### config.mk
export PLATFORM = ihp-sg13g2
export DESIGN_NAME = axi4_lite_read_arbiter
export DESIGN_NICKNAME = d
export VERILOG_FILES = /design/src/rtl/axi4_lite_read_arb_pkg.sv /design/src/rtl/axi4_lite_rr_picker.sv /design/src/rtl/axi4_lite_read_arbiter.sv
export SDC_FILE = /design/constraint.sdc
export NUM_CORES = 1
export LEC_CHECK = 0
export ABC_AREA = 0
export CORE_MARGIN = 24
export CORE_UTILIZATION = 58
export CTS_BUF_LIST = sg13g2_buf_8
export DETAILED_ROUTE_END_ITERATION = 16
export DONT_BUFFER_PORTS = 1
export GPL_TIMING_DRIVEN = 0
export PLACE_DENSITY = 0.81
export RECOVER_POWER = 50
export SYNTH_ARGS = -nofsm -noshare
export SYNTH_HDL_FRONTEND = slang
export SYNTH_SLANG_ARGS = --single-unit
### constraint.sdc
create_clock -name aclk -period 1.3 [get_ports aclk]
set_input_delay 0.26 -clock aclk [delete_from_list [all_inputs] [get_ports aclk]]
set_output_delay 0.26 -clock aclk [all_outputs]
set_load 0.02 [all_outputs]
### src/rtl/axi4_lite_read_arb_pkg.sv
// axi4_lite_read_arb_pkg: shared types, response codes and width helper for the read arbiter
package axi4_lite_read_arb_pkg;
  typedef enum logic [1:0] {IDLE, ADDR, DATA, RESP} arb_state_enum;
  localparam logic [1:0] RESP_OKAY = 2'b00;
  localparam logic [1:0] RESP_EXOKAY = 2'b01;
  localparam logic [1:0] RESP_SLVERR = 2'b10;
  localparam logic [1:0] RESP_DECERR = 2'b11;
  function automatic int grant_width(input int n);
    return n > 1 ? $clog2(n) : 1;
  endfunction
endpackage

### src/rtl/axi4_lite_rr_picker.sv
// axi4_lite_rr_picker: combinational round-robin winner search starting after last
module axi4_lite_rr_picker
  import axi4_lite_read_arb_pkg::*;
#(
  parameter int NUM_REQ = 4,
  localparam int IW = grant_width(NUM_REQ)
) (
  input  logic [NUM_REQ-1:0] req,
  input  logic [IW-1:0]      last,
  output logic [NUM_REQ-1:0] grant,
  output logic [IW-1:0]      index,
  output logic               any_valid
);
  logic [IW-1:0] cand;
  always_comb begin
    grant = '0;
    index = '0;
    any_valid = 1'b0;
    cand = '0;
    for (int k = NUM_REQ - 1; k >= 0; k--) begin
      cand = IW'((int'(last) + 1 + k) % NUM_REQ);
      if (req[cand]) begin
        index = cand;
        any_valid = 1'b1;
      end
    end
    grant[index] = any_valid;
  end
endmodule

### src/rtl/axi4_lite_read_arbiter.sv
// axi4_lite_read_arbiter: round-robin sharing of one AXI4-Lite read port with rvalid timeout
module axi4_lite_read_arbiter
  import axi4_lite_read_arb_pkg::*;
#(
  parameter int NUM_REQ = 4,
  parameter int ADDRESS_WIDTH = 32,
  parameter int DATA_WIDTH = 32,
  parameter int RVALID_TIMEOUT = 16
) (
  input  logic                       aclk,
  input  logic                       areset,
  input  logic [NUM_REQ-1:0]         req_valid,
  input  logic [NUM_REQ*ADDRESS_WIDTH-1:0] req_addr,
  input  logic [NUM_REQ*3-1:0]       req_prot,
  output logic [NUM_REQ-1:0]         req_ready,
  output logic [NUM_REQ-1:0]         rsp_valid,
  output logic [DATA_WIDTH-1:0]      rsp_data,
  output logic [1:0]                 rsp_resp,
  output logic                       rsp_timeout,
  output logic                       stray_err,
  output logic [ADDRESS_WIDTH-1:0]   araddr,
  output logic [2:0]                 arprot,
  output logic                       arvalid,
  input  logic                       arready,
  input  logic [DATA_WIDTH-1:0]      rdata,
  input  logic [1:0]                 rresp,
  input  logic                       rvalid,
  output logic                       rready
);
  localparam int GW = grant_width(NUM_REQ);
  localparam int CW = RVALID_TIMEOUT > 0 ? $clog2(RVALID_TIMEOUT + 1) : 1;
  localparam logic [CW-1:0] CNT_LAST = CW'(RVALID_TIMEOUT > 0 ? RVALID_TIMEOUT - 1 : 0);
  arb_state_enum state, state_nx;
  logic [GW-1:0] last, grant, pick_idx;
  logic [NUM_REQ-1:0] pick_grant;
  logic pick_any, timed_out;
  logic [CW-1:0] cnt;
  axi4_lite_rr_picker #(.NUM_REQ(NUM_REQ)) u_picker (
    .req(req_valid),
    .last(last),
    .grant(pick_grant),
    .index(pick_idx),
    .any_valid(pick_any)
  );
  assign timed_out = RVALID_TIMEOUT > 0 && state == DATA && !rvalid && cnt == CNT_LAST;
  always_ff @(posedge aclk) begin
    if (areset) begin
      state <= IDLE;
      last <= GW'(NUM_REQ - 1);
      grant <= '0;
      araddr <= '0;
      arprot <= '0;
      cnt <= '0;
      rsp_data <= '0;
      rsp_resp <= RESP_OKAY;
      rsp_timeout <= 1'b0;
      stray_err <= 1'b0;
    end else begin
      state <= state_nx;
      if (state == IDLE && pick_any) begin
        grant <= pick_idx;
        last <= pick_idx;
        araddr <= req_addr[pick_idx*ADDRESS_WIDTH +: ADDRESS_WIDTH];
        arprot <= req_prot[pick_idx*3 +: 3];
      end
      if (state == ADDR) cnt <= '0;
      else if (RVALID_TIMEOUT > 0 && state == DATA && !rvalid) cnt <= cnt + 1'b1;
      if (state == DATA && (rvalid || timed_out)) begin
        rsp_data <= rvalid ? rdata : '0;
        rsp_resp <= rvalid ? rresp : RESP_SLVERR;
        rsp_timeout <= !rvalid;
      end
      if (rvalid && (state == IDLE || state == RESP)) stray_err <= 1'b1;
    end
  end
  always_comb begin
    state_nx = state;
    case (state)
      IDLE: state_nx = pick_any ? ADDR : IDLE;
      ADDR: state_nx = arready ? DATA : ADDR;
      DATA: state_nx = (rvalid || timed_out) ? RESP : DATA;
      default: state_nx = IDLE;
    endcase
  end
  always_comb begin
    req_ready = state == IDLE ? pick_grant : '0;
    arvalid = state == ADDR;
    rready = state != ADDR;
    rsp_valid = state == RESP ? NUM_REQ'(1) << grant : '0;
  end
endmodule

==> flow_summary.rst <==
.. list-table::
   :header-rows: 1

   * - Metric
     - Value
   * - Worst hold-check path type
     - in -> reg
   * - Overall power after layout
     - just under 8 mW
   * - Number of placement rows
     - 32
   * - Wire length of the first global-routing pass
     - 38.89 mm
   * - Cell chain of the critical path
     - buf_8 -> buf_8 -> nand2b_1 -> buf_2 -> nor4_2 -> nor2_2 -> buf_8 -> buf_16 -> buf_8 -> buf_16 -> a22oi_1 -> nor2_1
   * - DRC violations left
     - 0
   * - Worst slew pin tran
     - approximately 0.23 ns
   * - # nets final
     - 907
   * - CP arrival
     - 1.59 ns
   * - Remaining Overflow, GRT
     - 0
   * - Crit path launch type
     - register
   * - Initial cell density of the core
     - 0.6008
   * - Die height
     - 173.3 um
   * - I/O pin cnt
     - 263
   * - CTS clk-pin slew, worst paths
     - 0.03 ns
   * - Count of hold buffers inserted by post-cts repair
     - 0
   * - Via count of the first global-routing pass
     - between 4000 and 5000
   * - DIE WIDTH
     - roughly 170 um
   * - Metal3 Routed Length
     - approximately 12 mm
   * - Insertion delay of the later-clocked pin in the worst-skew pair
     - 0.23 ns
   * - Worst ir drop on vdd
     - 9562 uV
   * - Share of the yosys chip area belonging to registers
     - 0.4413
   * - Crit path time final
     - 1.486 ns
   * - Half-perimeter wire length after placement
     - 21.59 mm
   * - Crit path kind
     - reg -> reg
   * - Area of the die
     - about 30000 sq um
   * - Total Wirelength
     - about 29 mm
   * - Synth unique cells
     - 34
   * - Well-Tap Cells
     - 0
   * - Detailed-routing iteration count for the pre-antenna-repair pass
     - 4
   * - Signed area change from the synthesized netlist to the final layout
     - 35.69%
   * - Cell occurring most often along the worst timing path
     - sg13g2_buf_8
   * - Total standard cell area after synthesis
     - 9105 sq um
   * - Slowest cell on the critical path
     - sg13g2_dfrbpq_2
   * - Number of pins with negative max-slew slack in the final report
     - 0
   * - H-tree depth
     - 4
   * - Uppermost routed layer
     - Metal5
   * - Final clock period utilization by the worst path
     - 1.143
   * - Vias
     - around 5100
   * - Antenna violation net count after detailed routing
     - 0
   * - Gate count of the mapped netlist
     - 520
   * - Total GRT Usage
     - 0.1166
   * - Core utilization of the finished layout
     - 0.8153
   * - Average footprint of a synthesized cell
     - roughly 18 sq um
   * - Maximum number of pins on one net before global-route repair
     - 17
   * - Core region area
     - 15150 sq um
   * - Power density cells
     - between 600 and 700 nW/um^2
   * - Summed negative setup slack over all endpoints
     - -4.340 ns
   * - Port-buffer cells
     - 0
   * - Unrepaired setup endpoints after global routing
     - true
   * - Average detailed-routed wire length per instance
     - slightly below 40 um
   * - Tightest hold margin
     - 0.1591 ns
   * - Per-cell via count in the routed design
     - 6.901
   * - Share of cells above drive strength 1
     - 0.2103
   * - Total of warnings raised by yosys
     - 1
   * - N_diodes
     - 0
   * - CTS tree
     - built
   * - Initial antenna violation count
     - 0
   * - Max transition margin
     - 0.9067
   * - Achievable Freq
     - ~670 MHz
   * - Outcome
     - finished with violations
   * - Max Buffers Root-to-Sink
     - 2
   * - Crit path required time
     - 1.40 ns
   * - CTS sink count
     - 82
   * - Count of final hold-check violations
     - 0
   * - Static leakage
     - 303.1 nW
   * - Max cap viols
     - 0
   * - DRC marker count from the first detailed-route iteration
     - about 430
   * - Final estimated routing congestion in global placement
     - 0.6125
   * - Final setup violation count
     - 69
   * - Maximum fanout along the worst path
     - 8
   * - Number of max-fanout violations in the final report
     - 1
   * - Setup crit end kind
     - register
   * - Violations in the final reports
     - fanout limit, setup timing
   * - Delay of the slowest cell on the worst path
     - 0.21 ns
   * - Root buffer cell
     - sg13g2_buf_8
   * - Metal2 wire length
     - 15.10 mm
   * - Total length of routed Metal4 wires
     - 1.868 mm
   * - Number of buffers created by CTS
     - 17
   * - Clock Skews
     - 0.007421 ns
   * - Worst path setup slack after routing
     - -0.1862 ns
   * - Count of state elements after synthesis
     - 82
[state kept, by name (all words and copies together), names as in the netlist]
signal       cells
araddr          32
rsp_data        32
cnt              5
arprot           3
grant            2
last             2
rsp_resp         2
state            2
rsp_timeout      1
stray_err        1
[kinds of logic (layout without fill, tap and decap cells)]
kind of cell,after synthesis,count (layout),share of synthesized area
AOI/OAI and AO/OA,131,131,0.1824
xor gates and xnor gates,3,3,0.004783
buffers and inverters,105,241,0.1487
DFF,82,82,0.4413
muxes,31,31,0.06179
other,1,82,0.0007972
and+or+nand+nor,167,167,0.1602
[report_power, final]
group	switching [mW]	internal, mW
clock	0.730	0.985
combinational	0.899	1.32
sequential	0.257	3.73
total	1.89	6.03
[metal layers]
metal,vias up,global-route usage
Metal5,-,0
Metal3,298,0.1740
Metal2,2449,0.3040
Metal1,2335,-
Metal4,4,0.003511
[final cells by class]
cell class | instances | area (sq um)
Timing Repair Buffer | 112 | 1999
Inverter | 44 | 241.3
Tie cell | 82 | 595.1
Multi-Input combinational cell | 332 | 3819
Clock inverter | 14 | 76.20
Sequential cell | 82 | 4024
Buffer | 54 | 1198
Fill cell | 530 | 2800
Clock buffer | 17 | 401.0
[Yosys cell counts (all sizes together)]
cell type	count	area, sq um
nand2b	8	83.46
nor2	50	370.1
inv	44	239.5
and3	1	12.70
nor3	9	81.65
nor2b	6	58.06
a21o	3	38.10
or3	1	12.70
or2	2	19.96
a21oi	11	105.2
xor2	1	14.52
nand3	70	635.0
a221oi	72	1045
o21ai	9	81.65
mux2	31	562.5
nand2	10	72.58
a22oi	36	390.5
dfrbpq	82	4017
tiehi	1	7.258
xnor2	2	29.03
nand3b	4	50.80
and2	3	29.03
buf	61	1114
nor4	3	32.66
[cells in the final DEF, fill, tap and decap left out, types with 4 or more instances in the layout]
cell type	count
sg13g2_a21oi_1	7
sg13g2_dfrbpq_1	78
sg13g2_nor2_2	7
sg13g2_nor2_1	43
sg13g2_buf_1	60
sg13g2_nand3_1	70
sg13g2_buf_4	12
sg13g2_mux2_1	31
sg13g2_dfrbpq_2	4
sg13g2_nor2b_1	4
sg13g2_tiehi	82
sg13g2_nand2_1	8
sg13g2_buf_8	49
sg13g2_a21oi_2	4
sg13g2_buf_2	27
sg13g2_nor3_1	6
sg13g2_a221oi_1	72
sg13g2_a22oi_1	36
sg13g2_buf_16	35
sg13g2_nand2b_1	6
sg13g2_inv_1	57
sg13g2_o21ai_1	9
sg13g2_nand3b_1	4
[repair_timing]
| item | in CTS | in global routing |
|---|---|---|
| gates cloned | 0 | 0 |
| setup endpoints to repair | 85 | 74 |
| pin swaps | 36 | 51 |
| resized for setup | 144 | 64 |
| setup buffers | 40 | 30 |
[worst max-delay path, delay by kind of cell, from the launching register on]
kind                   cells  cell delay (ns)
buffers and inverters      7             0.60
AND/OR/NAND/NOR            4             0.43
flip-flops                 1             0.21
AO/OA/AOI/OAI              1             0.13
[metrics by stage]
| stage | instances | setup slack, ns | area [sq um] |
|---|---|---|---|
| 4_1_cts | 719 | -0.2038 | 11880 |
| 5_1_grt | 737 | -0.2518 | 12350 |
| 6_report | 737 | -0.1862 | 12350 |
| 3_3_place_gp | 601 | -0.07516 | 9693 |
| 3_5_place_dp | 652 | -0.7879 | 10060 |
| 2_1_floorplan | 601 | 0.02956 | 9693 |
[path summary, 6_finish.rpt]
path	end	slack, ns	start	depth (start not counted)
worst min register to register	cnt[0]	0.35	state[1]	2
worst min-delay path	stray_err	0.16	rvalid	2
worst max-delay path	rsp_data[14]	-0.19	state[1]	12
worst max register to register	rsp_data[14]	-0.19	state[1]	12
Note: power is estimated with default switching activity, not from simulation.
